===== src/rtl/prop_plug_host_if.sv =====
// rtl/prop_plug_host_if.sv - Byte-level TX/RX handshake between a loader engine and prop_plug_host
interface prop_plug_host_if;
    logic [7:0] tx_data;
    logic       tx_valid;
    logic       tx_ready;
    logic [7:0] rx_data;
    logic       rx_valid;
    logic       rx_err;

    modport master (
        output tx_data,
        output tx_valid,
        input  tx_ready,
        input  rx_data,
        input  rx_valid,
        input  rx_err
    );

    modport slave (
        input  tx_data,
        input  tx_valid,
        output tx_ready,
        output rx_data,
        output rx_valid,
        output rx_err
    );
endinterface


===== src/rtl/prop_plug_host.sv =====
// rtl/prop_plug_host.sv - Prop Plug host: target reset/boot sequencer, TX FIFO and 8N1 UART
// Optional PROPPLUG_LOOPBACK_EN adds i_loopback, feeding the receiver from the internal txd.
module prop_plug_host #(
    parameter int BAUD_DIV         = 694,
    parameter int RESET_CYCLES     = 8000,
    parameter int BOOT_WAIT_CYCLES = 8000000,
    parameter int FIFO_AW          = 4
) (
    input  logic            i_clock,
    input  logic            i_res_n,
    input  logic            i_start,
`ifdef PROPPLUG_LOOPBACK_EN
    input  logic            i_loopback,
`endif
    prop_plug_host_if.slave bus,
    output logic            o_busy,
    output logic            o_target_res,
    output logic            o_txd,
    input  logic            i_rxd
);
    localparam int SEQ_MAX = (RESET_CYCLES > BOOT_WAIT_CYCLES) ? RESET_CYCLES : BOOT_WAIT_CYCLES;
    localparam int SEQ_W   = $clog2(SEQ_MAX + 1);
    localparam logic [SEQ_W-1:0] RESET_LOAD = SEQ_W'(RESET_CYCLES - 1);
    localparam logic [SEQ_W-1:0] BOOT_LOAD  = SEQ_W'(BOOT_WAIT_CYCLES - 1);
    localparam logic [15:0]      BAUD_LOAD  = 16'(BAUD_DIV - 1);
    localparam logic [15:0]      HALF_LOAD  = 16'(BAUD_DIV / 2 - 1);

    typedef enum logic [1:0] {S_IDLE, S_RESET_PULSE, S_BOOT_WAIT, S_RUN} seq_state_t;
    typedef enum logic [1:0] {R_IDLE, R_START, R_DATA, R_WAIT_HIGH} rx_state_t;

    seq_state_t       r_seq_state;
    logic [SEQ_W-1:0] r_seq_cnt;
    logic             r_target_res;

    always_ff @(posedge i_clock or negedge i_res_n) begin
        if (!i_res_n) begin
            r_seq_state  <= S_IDLE;
            r_seq_cnt    <= '0;
            r_target_res <= 1'b0;
        end else if (i_start) begin
            r_seq_state  <= S_RESET_PULSE;
            r_seq_cnt    <= RESET_LOAD;
            r_target_res <= 1'b1;
        end else begin
            case (r_seq_state)
                S_RESET_PULSE: begin
                    if (r_seq_cnt == '0) begin
                        r_seq_state  <= S_BOOT_WAIT;
                        r_seq_cnt    <= BOOT_LOAD;
                        r_target_res <= 1'b0;
                    end else begin
                        r_seq_cnt <= r_seq_cnt - 1'b1;
                    end
                end
                S_BOOT_WAIT: begin
                    if (r_seq_cnt == '0) begin
                        r_seq_state <= S_RUN;
                    end else begin
                        r_seq_cnt <= r_seq_cnt - 1'b1;
                    end
                end
                default: ;
            endcase
        end
    end

    logic [7:0]       r_fifo [2**FIFO_AW];
    logic [FIFO_AW:0] r_wr_ptr;
    logic [FIFO_AW:0] r_rd_ptr;
    logic             r_tx_active;
    logic [7:0]       r_tx_sr;
    logic [3:0]       r_tx_bit;
    logic [15:0]      r_tx_baud;
    logic             r_txd;
    logic             w_empty;
    logic             w_full;
    logic             w_push;
    logic             w_pop;

    assign w_empty      = (r_wr_ptr == r_rd_ptr);
    assign w_full       = (r_wr_ptr[FIFO_AW] != r_rd_ptr[FIFO_AW]) &&
                          (r_wr_ptr[FIFO_AW-1:0] == r_rd_ptr[FIFO_AW-1:0]);
    assign bus.tx_ready = (r_seq_state == S_RUN) && !w_full;
    assign w_push       = bus.tx_valid && bus.tx_ready && !i_start;
    assign w_pop        = !r_tx_active && !w_empty && !i_start;

    always_ff @(posedge i_clock) begin
        if (w_push) begin
            r_fifo[r_wr_ptr[FIFO_AW-1:0]] <= bus.tx_data;
        end
    end

    // The shifter releases itself one cycle before the stop bit ends so the next
    // pop lands exactly on the following bit boundary (no gap between frames).
    always_ff @(posedge i_clock or negedge i_res_n) begin
        if (!i_res_n) begin
            r_wr_ptr    <= '0;
            r_rd_ptr    <= '0;
            r_tx_active <= 1'b0;
            r_tx_sr     <= '0;
            r_tx_bit    <= '0;
            r_tx_baud   <= '0;
            r_txd       <= 1'b1;
        end else if (i_start) begin
            r_wr_ptr    <= '0;
            r_rd_ptr    <= '0;
            r_tx_active <= 1'b0;
            r_tx_bit    <= '0;
            r_tx_baud   <= '0;
            r_txd       <= 1'b1;
        end else begin
            if (w_push) begin
                r_wr_ptr <= r_wr_ptr + 1'b1;
            end
            if (w_pop) begin
                r_rd_ptr    <= r_rd_ptr + 1'b1;
                r_tx_sr     <= r_fifo[r_rd_ptr[FIFO_AW-1:0]];
                r_tx_bit    <= '0;
                r_tx_baud   <= BAUD_LOAD;
                r_tx_active <= 1'b1;
                r_txd       <= 1'b0;
            end else if (r_tx_active) begin
                if (r_tx_bit == 4'd9 && r_tx_baud == 16'd1) begin
                    r_tx_active <= 1'b0;
                end else if (r_tx_baud != 16'd0) begin
                    r_tx_baud <= r_tx_baud - 16'd1;
                end else begin
                    r_txd     <= r_tx_sr[0];
                    r_tx_sr   <= {1'b1, r_tx_sr[7:1]};
                    r_tx_bit  <= r_tx_bit + 4'd1;
                    r_tx_baud <= BAUD_LOAD;
                end
            end
        end
    end

    assign o_txd        = r_txd;
    assign o_target_res = r_target_res;
    assign o_busy       = (r_seq_state == S_RESET_PULSE) || (r_seq_state == S_BOOT_WAIT) ||
                          !w_empty || r_tx_active;

    logic w_rx_in;
`ifdef PROPPLUG_LOOPBACK_EN
    assign w_rx_in = i_loopback ? r_txd : i_rxd;
`else
    assign w_rx_in = i_rxd;
`endif

    rx_state_t   r_rx_state;
    logic        r_rx_s1;
    logic        r_rx_s2;
    logic        r_rx_prev;
    logic [15:0] r_rx_baud;
    logic [3:0]  r_rx_bit;
    logic [7:0]  r_rx_sr;
    logic [7:0]  r_rx_data;
    logic        r_rx_valid;
    logic        r_rx_err;

    // Synchroniser resets to the idle-high line level so reset release never looks like a start edge.
    always_ff @(posedge i_clock or negedge i_res_n) begin
        if (!i_res_n) begin
            r_rx_state <= R_IDLE;
            r_rx_s1    <= 1'b1;
            r_rx_s2    <= 1'b1;
            r_rx_prev  <= 1'b1;
            r_rx_baud  <= '0;
            r_rx_bit   <= '0;
            r_rx_sr    <= '0;
            r_rx_data  <= '0;
            r_rx_valid <= 1'b0;
            r_rx_err   <= 1'b0;
        end else begin
            r_rx_s1    <= w_rx_in;
            r_rx_s2    <= r_rx_s1;
            r_rx_prev  <= r_rx_s2;
            r_rx_valid <= 1'b0;
            r_rx_err   <= 1'b0;
            case (r_rx_state)
                R_IDLE: begin
                    if (r_rx_prev && !r_rx_s2) begin
                        r_rx_state <= R_START;
                        r_rx_baud  <= HALF_LOAD;
                    end
                end
                R_START: begin
                    if (r_rx_baud != 16'd0) begin
                        r_rx_baud <= r_rx_baud - 16'd1;
                    end else if (r_rx_s2) begin
                        r_rx_state <= R_IDLE;
                    end else begin
                        r_rx_state <= R_DATA;
                        r_rx_baud  <= BAUD_LOAD;
                        r_rx_bit   <= '0;
                    end
                end
                R_DATA: begin
                    if (r_rx_baud != 16'd0) begin
                        r_rx_baud <= r_rx_baud - 16'd1;
                    end else if (r_rx_bit == 4'd8) begin
                        r_rx_data <= r_rx_sr;
                        if (r_rx_s2) begin
                            r_rx_valid <= 1'b1;
                            r_rx_state <= R_IDLE;
                        end else begin
                            r_rx_err   <= 1'b1;
                            r_rx_state <= R_WAIT_HIGH;
                        end
                    end else begin
                        r_rx_sr   <= {r_rx_s2, r_rx_sr[7:1]};
                        r_rx_bit  <= r_rx_bit + 4'd1;
                        r_rx_baud <= BAUD_LOAD;
                    end
                end
                default: begin
                    if (r_rx_s2) begin
                        r_rx_state <= R_IDLE;
                    end
                end
            endcase
        end
    end

    assign bus.rx_data  = r_rx_data;
    assign bus.rx_valid = r_rx_valid;
    assign bus.rx_err   = r_rx_err;
endmodule


===== src/flat_wrapper.sv =====
// flat-port wrapper written by rule: the top's interface ports become plain ports
module prop_plug_host_flat 
#(
    parameter int BAUD_DIV         = 694,
    parameter int RESET_CYCLES     = 8000,
    parameter int BOOT_WAIT_CYCLES = 8000000,
    parameter int FIFO_AW          = 4
)
  (i_clock, i_res_n, i_start, o_busy, o_target_res, o_txd, i_rxd, bus_tx_data, bus_tx_valid, bus_tx_ready, bus_rx_data, bus_rx_valid, bus_rx_err);
  prop_plug_host_if bus_i ();
  input  logic i_clock;
  input  logic i_res_n;
  input  logic i_start;
  output logic o_busy;
  output logic o_target_res;
  output logic o_txd;
  input  logic i_rxd;
  input wire logic [$bits(bus_i.tx_data)-1:0] bus_tx_data;
  input wire logic [$bits(bus_i.tx_valid)-1:0] bus_tx_valid;
  output wire logic [$bits(bus_i.tx_ready)-1:0] bus_tx_ready;
  output wire logic [$bits(bus_i.rx_data)-1:0] bus_rx_data;
  output wire logic [$bits(bus_i.rx_valid)-1:0] bus_rx_valid;
  output wire logic [$bits(bus_i.rx_err)-1:0] bus_rx_err;
  assign bus_i.tx_data = bus_tx_data;
  assign bus_i.tx_valid = bus_tx_valid;
  assign bus_tx_ready = bus_i.tx_ready;
  assign bus_rx_data = bus_i.rx_data;
  assign bus_rx_valid = bus_i.rx_valid;
  assign bus_rx_err = bus_i.rx_err;
  prop_plug_host #(.BAUD_DIV(BAUD_DIV), .RESET_CYCLES(RESET_CYCLES), .BOOT_WAIT_CYCLES(BOOT_WAIT_CYCLES), .FIFO_AW(FIFO_AW)) u_core (.i_clock(i_clock), .i_res_n(i_res_n), .i_start(i_start), .bus(bus_i), .o_busy(o_busy), .o_target_res(o_target_res), .o_txd(o_txd), .i_rxd(i_rxd));
endmodule

===== config.mk =====
export PLATFORM = asap7
export DESIGN_NAME = prop_plug_host_flat
export DESIGN_NICKNAME = d
export VERILOG_FILES = /design/src/rtl/prop_plug_host_if.sv /design/src/rtl/prop_plug_host.sv /design/src/flat_wrapper.sv
export SDC_FILE = /design/constraint.sdc
export NUM_CORES = 1
export LEC_CHECK = 0
export BUFFER_PORTS_ARGS = -buffer_cell BUFx2_ASAP7_75t_R
export CELL_PAD_IN_SITES_DETAIL_PLACEMENT = 0
export CELL_PAD_IN_SITES_GLOBAL_PLACEMENT = 2
export CORE_ASPECT_RATIO = 0.7
export CORE_MARGIN = 2.5
export CORE_UTILIZATION = 43
export CORNER = BC
export CTS_CLUSTER_DIAMETER = 40
export CTS_CLUSTER_SIZE = 12
export DETAILED_ROUTE_END_ITERATION = 16
export GPL_ROUTABILITY_DRIVEN = 0
export HOLD_SLACK_MARGIN = 5.0
export PLACE_DENSITY_LB_ADDON = 0.1
export SYNTH_ARGS = -nofsm -noshare
export SYNTH_HDL_FRONTEND = slang
export SYNTH_SLANG_ARGS = --single-unit

===== constraint.sdc =====
# times in ps, capacitances in fF
create_clock -name i_clock -period 290 [get_ports i_clock]
set_clock_uncertainty 15 [all_clocks]
set_input_delay 29 -clock i_clock [delete_from_list [all_inputs] [get_ports i_clock]]
set_output_delay 29 -clock i_clock [all_outputs]
set_load 3 [all_outputs]

==> results.json, run 1 <==
{
  "rows": 62,
  "yosysMostFrequentCell": "NAND2x1",
  "cts_tree": "built",
  "ys_ff_latch": 237,
  "drc": 0,
  "cp-end-kind": "flop",
  "die_height_um": 22.2,
  "yosys-top-cells-area": "DFFASRHQNx1, DFFHQNx1, NAND2x1, OA21x2, AO21x1",
  "maxCapViolations": 0,
  "yosys.area.top_type": "DFFASRHQNx1",
  "first_iter_violations": 302,
  "port_buffers": 26,
  "drive_gt1_share_pct": 31.0,
  "synthArstFlopShare_pct": 46.0,
  "start_util_pct": 44.3,
  "p_leak_nw": 130,
  "grt_usage_pct": 7.04,
  "p_per_area_nw_per_um2": 17200,
  "syn-cell-area_um2": 181,
  "die_w_um": 29.6,
  "synth_flop_cell": "DFFHQNx1",
  "clock_latency_ps": 71,
  "grt_setup_unrepaired": "false",
  "grt_first_pass_wirelength_um": 5980,
  "num_io_pins": 27,
  "worst_slack_ps": 6.28,
  "worst_pin_slew_ps": 162,
  "grt-ovfl-total": 0,
  "crit_fanout": 57,
  "period_needed_ps": 284,
  "whs_ps": 12.3,
  "dp_cells": 1580,
  "yosys_warnings": 1,
  "timing.hold.worst.class": "primary input to asynchronous set/reset pin",
  "drt_pre_antenna_iters": 4,
  "nets": 1544,
  "vias_per_cell": 7.53,
  "maxSlewViolCount": 0,
  "preCtsSetupSlack_ps": 7.18,
  "cp_data_required_time_ps": 338,
  "synth_common_cells": "NAND2x1, OA21x2, INVx1",
  "syn_to_final_growth_pct": 10.7,
  "grt_pass1_vias": 10800,
  "cts_buffers": 23,
  "yosysUniqueCellTypes": 38,
  "ir_drop_v": 0.0106,
  "period_share_pct": 97.8,
  "diodes": 0,
  "slew_headroom_pct": 49.5,
  "ant_nets": 0,
  "path_clk_slew_ps": 10,
  "synth_top_area_share_pct": 22.8,
  "hold_viol_final": 0,
  "cts_max_level": 1,
  "syn_area_per_cell_um2": 0.133,
  "finalWirelength_um": 3920,
  "startpoint_type": "flop",
  "synthCells": 1364,
  "root_buffer": "BUFx8",
  "stdcell_count": 1669,
  "cts_sinks": 237,
  "die_area_um2": 656,
  "status": "finished, final reports clean",
  "worstSetupPathType": "flop to flop",
  "place_hpwl_um": 2620,
  "crit_arrival_ps": 332,
  "clockBufferDepth": 3,
  "totalNegativeSetupSlack_ps": 0,
  "fmax_mhz": 3520,
  "wl_per_cell_um": 2.35,
  "vias": 12600,
  "setup_viol": 0,
  "grt_max_degree": 58,
  "core_um2": 409,
  "yosysSeqAreaShare_pct": 43.3
}
==> kinds of logic (layout without fill, tap and decap cells) <==
kind of cell / Yosys count / count (layout) / share of synthesized area (%)
other: 1 / 109 / 0.0241
AND/OR/NAND/NOR: 458 / 458 / 23.3
buffers and inverters: 231 / 304 / 7.50
flip-flops: 237 / 237 / 43.3
XOR/XNOR: 25 / 25 / 2.21
AO/OA/AOI/OAI: 412 / 412 / 23.6
==> per-layer routing <==
| metal | wire, µm | part of all wire, % | vias up | global-route usage (%) |
|---|---|---|---|---|
| M5 | 65 | 1.7 | 0 | 0.904 |
| M2 | 1960 | 50 | 7166 | 20.0 |
| M7 | 0 | 0 | - | 0 |
| M3 | 1620 | 41 | 475 | 12.0 |
| M6 | 0 | 0 | 0 | 0 |
| M1 | - | - | 4862 | - |
| M4 | 282 | 7.2 | 57 | 1.50 |
==> stage by stage <==
stage | power (mW) | cell area (µm²) | util [%]
floorplan | 2.06 | 186 | -
global placement | 2.20 | 189 | 46.1
detailed placement | 2.21 | 189 | 46.1
CTS | 3.47 | 201 | 49.1
global route | 3.56 | 201 | 49.1
finish | 3.46 | 201 | 49.1
==> timing repair <==
| action | in CTS | in global routing |
|---|---|---|
| setup buffers | 0 | 0 |
| endpoints found under the setup margin | 0 | 7 |
| hold buffers | 50 | 0 |
| endpoints found under the hold margin | 181 | 0 |
| gates resized for setup | 0 | 1 |
==> registers in the layout (all words and copies together), names as in the netlist, 2 cells and up <==
signal / count
u_core.r_rx_bit: 4
u_core.r_tx_bit: 4
u_core.r_seq_state: 2
u_core.r_rx_baud: 16
u_core.r_rd_ptr: 5
u_core.r_wr_ptr: 5
u_core.r_rx_state: 2
u_core.r_fifo: 128
u_core.r_seq_cnt: 23
u_core.r_tx_sr: 8
u_core.bus.rx_data: 8
u_core.r_rx_sr: 8
u_core.r_tx_baud: 16
==> where the power goes <==
| group | internal [mW] | leakage (nW) | switching [mW] |
|---|---|---|---|
| clock network | 0.765 | 7.95 | 0.496 |
| logic | 0.443 | 93.7 | 0.492 |
| registers | 1.17 | 28.8 | 0.0885 |
| total | 2.38 | 130 | 1.08 |
==> cell usage in the layout, fill, tap and decap left out, drive strengths merged <==
master / n
DFFASRHQN: 109
OR3: 51
AO32: 3
OR5: 8
TIEHI: 109
OAI21: 12
DFFHQN: 128
OAI22: 8
AO21: 119
AO31: 1
AO211: 1
OR4: 7
XOR2: 8
AND4: 29
AO22: 2
NAND2: 198
AND2: 34
XNOR2: 17
NAND3: 6
OR2: 11
AOI21: 27
AO221: 4
INV: 141
AND3: 75
NOR2: 30
OA211: 73
NOR3: 1
AND5: 8
BUF: 163
AOI211: 1
OA21: 161
==> area by class of cell <==
type	count	area [µm²]
fillers	2197	209
inverters	140	6.14
multi-input cells	895	89.1
repair buffers	125	10.2
tie cells	109	4.77
clock inverters	1	0.146
clock buffers	38	8.19
flip-flops and latches	237	78.6
well taps	124	3.62
==> critical path, cell delays in order, from the launching register on <==
cell and delay (ps):
DFFASRHQNx1 49, BUFx6f 21, NAND2x1 17, OA211x2 33, OR3x1 20, OA211x2 25
OR3x1 20, OA211x2 25
==> path summary, 6_finish.rpt <==
check / slack, ps / depth (start not counted) / to / start
setup / recovery: 6 / 7 / u_core.r_tx_sr[5] / u_core.r_rd_ptr[1]
hold / removal: 12 / 6 / u_core.r_rx_baud[11] / i_res_n
setup reg to reg: 6 / 7 / u_core.r_tx_sr[5] / u_core.r_rd_ptr[1]
hold reg to reg: 18 / 1 / u_core.r_rx_s2 / u_core.r_rx_s1
max in group asynchronous: 166 / 6 / u_core.r_rx_s2 / i_res_n
min in group i_clock: 13 / 5 / u_core.r_rd_ptr[4] / i_start
(Power assumes the default switching activity.)
==> run 2: changes to the inputs <==
ABC_AREA = 1   (was not set)
CORE_UTILIZATION = 40   (was 43)
==> run 2 against run 1 <==
Net effect:
- global-route usage decreased by 0.068 points
- combinational power increased by 61%
- non-clock buffer count increased by 24
- worst setup slack improved by 7.2 ps
- register-to-register slack improved by 7 ps
- critical path depth increased by 2
- sequential power increased by 7%
- synthesized area increased by 21%
- synthesized cell count increased by 23%
- critical path type unchanged
- critical endpoint is now u_core.r_seq_cnt[21]
==> results.json, run 2 <==
{
  "cts_sinks": 237,
  "grt_max_degree": 35,
  "p_per_area_nw_per_um2": 17000,
  "synth_flop_cell": "DFFHQNx1",
  "wl_per_cell_um": 2.34,
  "yosysUniqueCellTypes": 37,
  "path_clk_slew_ps": 11,
  "whs_ps": 7.35,
  "largest_reg_flops": 128,
  "syn-cell-area_um2": 220,
  "num_io_pins": 27,
  "period_needed_ps": 277,
  "drt_pre_antenna_iters": 3,
  "layout_commonest_cell": "NAND2x1",
  "grt_usage_pct": 6.97,
  "synth-xor-area-share_pct": 2.87,
  "p_leak_nw": 145,
  "syn_to_final_growth_pct": 9.89,
  "synthArstFlopShare_pct": 46.0,
  "clockBufferDepth": 3,
  "core_um2": 535,
  "timing.hold.worst.class": "primary input to flop",
  "crit_arrival_ps": 324,
  "placed_area_um2": 230,
  "drive_gt1_share_pct": 16.8,
  "fin_util_pct": 45.1,
  "yosys.area.top_type": "DFFASRHQNx1",
  "vias_per_cell": 7.08,
  "yosysMostFrequentCell": "NAND2x1",
  "finalWirelength_um": 4760,
  "grt-ovfl-total": 0,
  "m2_usage_pct": 19.4,
  "status": "finished, final reports clean",
  "yosys-top-cells-area": "DFFASRHQNx1, DFFHQNx1, OAI21x1, NAND2x1, NAND3x1",
  "ir_drop_v": 0.00604,
  "maxSlewViolCount": 0,
  "slew_headroom_pct": 65.5,
  "synth_compound_area_share_pct": 23.4,
  "cp-end-kind": "flop",
  "grt_pass1_vias": 13000,
  "ant_nets": 0,
  "cts_tree": "built",
  "nFillCells": 2757,
  "nets": 1863,
  "worst_pin_slew_ps": 111,
  "die_w_um": 33.0,
  "port_buffers": 26,
  "place_hpwl_um": 3280,
  "start_util_pct": 41.0,
  "die_height_um": 24.6,
  "cts_max_level": 1,
  "grt_first_pass_wirelength_um": 7330,
  "synth_common_cells": "NAND2x1, OAI21x1, INVx1",
  "cts_buffers": 23,
  "drc": 0,
  "final_area_um2": 241,
  "yosysSeqAreaShare_pct": 35.8,
  "m4_usage_pct": 1.21,
  "first_iter_violations": 221,
  "fmax_mhz": 3620,
  "grt_setup_unrepaired": "false",
  "maxCapViolations": 0,
  "setup_viol": 0,
  "synth_top_area_share_pct": 18.8,
  "rows": 71,
  "diodes": 0,
  "synth_fa_ha_area_share_pct": 0,
  "worstSetupPathType": "flop to flop",
  "vias": 14400,
  "synthSimpleGateAreaFrac_pct": 28.6,
  "synth_comb_area_leader": "simple AND/OR/NAND/NOR gates",
  "cp_data_required_time_ps": 337,
  "clock_latency_ps": 71,
  "yosys_warnings": 1,
  "root_buffer": "BUFx8",
  "startpoint_type": "flop",
  "hold_viol_final": 0,
  "grtUsagem3_pct": 12.6,
  "syn_area_per_cell_um2": 0.131,
  "crit_fanout": 27,
  "totalNegativeSetupSlack_ps": 0,
  "die_area_um2": 812,
  "final_cell_mix": "NAND2x1, OAI21x1, INVx1",
  "synthCells": 1676,
  "ys_ff_latch": 237,
  "busiest_layer": "M2",
  "period_share_pct": 95.4
}
[run 2: cell count changes after synthesis, sizes merged, moves of 38 or more]
cell   change
INV      +117
AND3      -54
NOR2      +49
NAND3    +130
OA211     -73
AOI21     +38
OAI21    +245
OA21     -124
AO21      -61
OR3       -43
NAND2     +91
[run 2: worst paths after layout]
path                                         to           startpoint  slack (ps)  cells after the start
max in group asynchronous          u_core.o_txd              i_res_n         192                      6
max reg2reg                u_core.r_seq_cnt[21]  u_core.r_seq_cnt[0]          13                      9
max                        u_core.r_seq_cnt[21]  u_core.r_seq_cnt[0]          13                      9
min in group asynchronous  u_core.r_tx_baud[14]              i_res_n          15                      6
min                         u_core.r_fifo[7][7]       bus_tx_data[7]           7                      4
min reg2reg                      u_core.r_rx_s2       u_core.r_rx_s1          16                      1
[run 2: report_power, final]
part	total, mW	internal (mW)	switching, mW
combinational	1.51	0.593	0.916
sequential	1.35	1.24	0.106
clock	1.25	0.746	0.501
[run 2: per-stage QoR]
stage | cells | total power [mW] | worst slack, ps
floorplan | 1784 | 2.71 | 21.6
global placement | 1961 | 2.88 | 21.4
detailed placement | 1961 | 2.89 | 16.1
CTS | 2037 | 4.14 | 4.91
global route | 2038 | 4.25 | 1.72
finish | 2038 | 4.11 | 13.5
[run 2: cell families after synthesis]
family,after synthesis
AO/OA/AOI/OAI,453
XOR/XNOR,39
buffers and inverters,365
flip-flops,237
other,1
AND/OR/NAND/NOR,581
[run 2: final cells by class]
cell class                 instances  area (µm²)  area share [%]
timing repair buffer             149        12.8            5.32
multi-input combinational       1073         121            50.0
tap                              178        5.19            2.15
sequential                       237        78.6            32.6
tie                              109        4.77            1.98
inverter                         257        11.3            4.69
clock buffer                      35        7.98            3.30
[run 2: timing repair]
| action | 4_1_cts | 5_1_grt |
|---|---|---|
| resized for setup | 0 | 2 |
| setup buffers | 1 | 1 |
| hold buffers | 40 | 0 |
| endpoints found under the hold margin | 186 | 0 |
| endpoints found under the setup margin | 1 | 9 |
[run 2: metal layers]
| layer | vias up | wire [µm] |
|---|---|---|
| M7 | - | 0 |
| M6 | 0 | 0 |
| M5 | 0 | 60 |
| M4 | 56 | 248 |
| M3 | 446 | 2110 |
| M2 | 8326 | 2340 |
| M1 | 5594 | - |
[run 2: worst max-delay path, cell delays in order (launching register included)]
cell and delay, ps:
DFFASRHQNx1 53, NAND2x1 30, NOR2x2 21, NAND2x2 20, NOR2x1 26, NAND3x1 23, AOI21x1 13, BUFx6f 23
NAND2x1 19, OAI21x1 10
==> run 3: changes to the inputs <==
CORE_ASPECT_RATIO = 2   (was 0.7)
SETUP_SLACK_MARGIN = 15.0   (was not set)
==> run 3 against run 2 <==
Net effect:
- sequential power about the same
- fmax up 2.8%
- wire length up 2.2%
- clock-buffer cell count unchanged
- sequential cell count unchanged
- combinational power up 3%
- clock power about the same
- global-route usage up 0.25 points
- power up 1.7%
- die area up 1.3%
- first-iteration DRC count down 21%
- hold slack better by 2.8 ps
==> results.json, run 3 (synthesis gave the netlist of run 2 again) <==
{
  "vias_per_cell": 6.60,
  "drc": 0,
  "worstSetupPathType": "flop to flop",
  "grt_max_degree": 36,
  "dr_wl_m4_um": 181,
  "cp_num_buf_inv": 3,
  "cts_buffers": 23,
  "ir_drop_v": 0.0142,
  "crit_arrival_ps": 306,
  "final_cell_mix": "NAND2x1, OAI21x1, INVx1",
  "cp_top_family": "buffers and inverters",
  "timing.critical_path.cells": "BUFx8, INVx2, BUFx6f, OA21x2, OA21x2, OAI21x1, NOR2x1, OAI21x1, NAND3x1",
  "nFillCells": 2909,
  "startpoint_type": "flop",
  "drt_pre_antenna_iters": 3,
  "die_w_um": 21.6,
  "maxCapViolations": 0,
  "fmax_mhz": 3720,
  "ant_nets": 0,
  "hold_viol_final": 0,
  "p_per_area_nw_per_um2": 17000,
  "fin_util_pct": 45.2,
  "rows": 122,
  "grt_setup_unrepaired": "true",
  "slew_headroom_pct": 68.3,
  "status": "finished, final reports clean",
  "routed-wl-m3_um": 2870,
  "path_clk_slew_ps": 10,
  "totalNegativeSetupSlack_ps": 0,
  "cts_max_level": 1,
  "crit_fanout": 35,
  "die_area_um2": 823,
  "worst-path-stages": 9,
  "worst_pin_slew_ps": 101,
  "cp_data_required_time_ps": 327,
  "timing.hold.worst.class": "primary input to flop",
  "num_io_pins": 27,
  "vias": 14000,
  "diodes": 0,
  "die_height_um": 38.1,
  "syn_to_final_growth_pct": 12.0,
  "clock_latency_ps": 72,
  "cts_tree": "built",
  "wl_m2_um": 1720,
  "grt_usage_pct": 7.21,
  "dp_cells": 2030,
  "p_leak_nw": 150,
  "core_um2": 544,
  "place_hpwl_um": 3500,
  "root_buffer": "BUFx8",
  "start_util_pct": 40.4,
  "period_share_pct": 92.8,
  "layout_commonest_cell": "NAND2x1",
  "cp-end-kind": "flop",
  "maxSlewViolCount": 0,
  "multi_input_area_um2": 121,
  "nets": 1877,
  "stdcell_count": 2119,
  "setup_viol": 0,
  "cp_slowest_cell": "DFFASRHQNx1",
  "first_iter_violations": 174,
  "period_needed_ps": 269,
  "cts_sinks": 237,
  "port_buffers": 26,
  "largest_reg_flops": 128,
  "grt_pass1_vias": 13500,
  "clockBufferDepth": 3,
  "register_area_um2": 78.6,
  "drive_gt1_share_pct": 17.9,
  "slowest_delay_ps": 52,
  "ff2ff_path_depth": 9,
  "grt_first_pass_wirelength_um": 7550,
  "min_path_cells": 6,
  "wl_per_cell_um": 2.30,
  "finalWirelength_um": 4870,
  "grt-ovfl-total": 0
}
run 3: cell count changes in the layout (fill, tap and decap cells not counted), moves of 2 or more:
cell and delta:
NOR2x1 -5, BUFx6f +5, BUFx2 -4, BUFx3 +8
NAND2x1 -2, NOR2x2 +5, NAND2x2 +2, BUFx4f +3
run 3: where the power goes:
group / leakage (nW) / switching (mW) / internal, mW
registers: 32.8 / 0.115 / 1.25
clock network: 7.82 / 0.510 / 0.752
logic: 109 / 0.938 / 0.610
total: 150 / 1.56 / 2.61
run 3: per-stage QoR:
stage | setup WS [ps] | hold WS (ps) | cell area (µm²) | power [mW]
2_1_floorplan | 21.6 | -11.8 | 224 | 2.71
3_3_place_gp | 11.9 | 15.3 | 233 | 2.88
3_5_place_dp | 6.92 | 15.6 | 233 | 2.88
4_1_cts | 12.7 | 6.19 | 244 | 4.16
5_1_grt | 12.5 | 8.14 | 246 | 4.33
6_report | 20.9 | 10.2 | 246 | 4.18
run 3: timing repair:
action / in CTS / in global routing
setup buffers: 5 / 12
setup endpoints to repair: 33 / 99
pin swaps: 1 / 4
gates resized for setup: 3 / 12
endpoints found under the hold margin: 206 / 0
hold buffers: 36 / 0
run 3: worst paths after layout:
path / from / end / slack (ps)
hold / removal: i_start / u_core.r_rd_ptr[3] / 10
setup / recovery: u_core.r_rd_ptr[0] / u_core.r_tx_sr[5] / 21
setup reg to reg: u_core.r_rd_ptr[0] / u_core.r_tx_sr[5] / 21
hold reg to reg: u_core.r_rx_s1 / u_core.r_rx_s2 / 13
min in group asynchronous: i_res_n / u_core.r_tx_bit[1] / 16
max in group asynchronous: i_res_n / u_core.o_txd / 192
run 3: per-layer routing:
metal | up-vias | part of all wire (%) | GRT usage, %
M1 | 5624 | - | -
M2 | 7993 | 35 | 14.0
M3 | 306 | 59 | 17.9
M4 | 62 | 3.7 | 0.885
M5 | 0 | 1.9 | 1.33
M6 | 0 | 0 | 0
M7 | - | 0 | 0
run 3: worst min-delay path, delay by kind of cell:
family                 cells  cell delay [ps]
buffers and inverters      4               58
AOI/OAI and AO/OA          2               18
run 3: area by class of cell:
| type | count | area share (%) |
|---|---|---|
| Multi-Input combinational cell | 1073 | 49.2 |
| Tap cell | 244 | 2.89 |
| Clock inverter | 1 | 0.0593 |
| Timing Repair Buffer | 163 | 6.07 |
| Tie cell | 109 | 1.94 |
| Sequential cell | 237 | 32.0 |
| Inverter | 257 | 4.62 |
| Clock buffer | 35 | 3.24 |
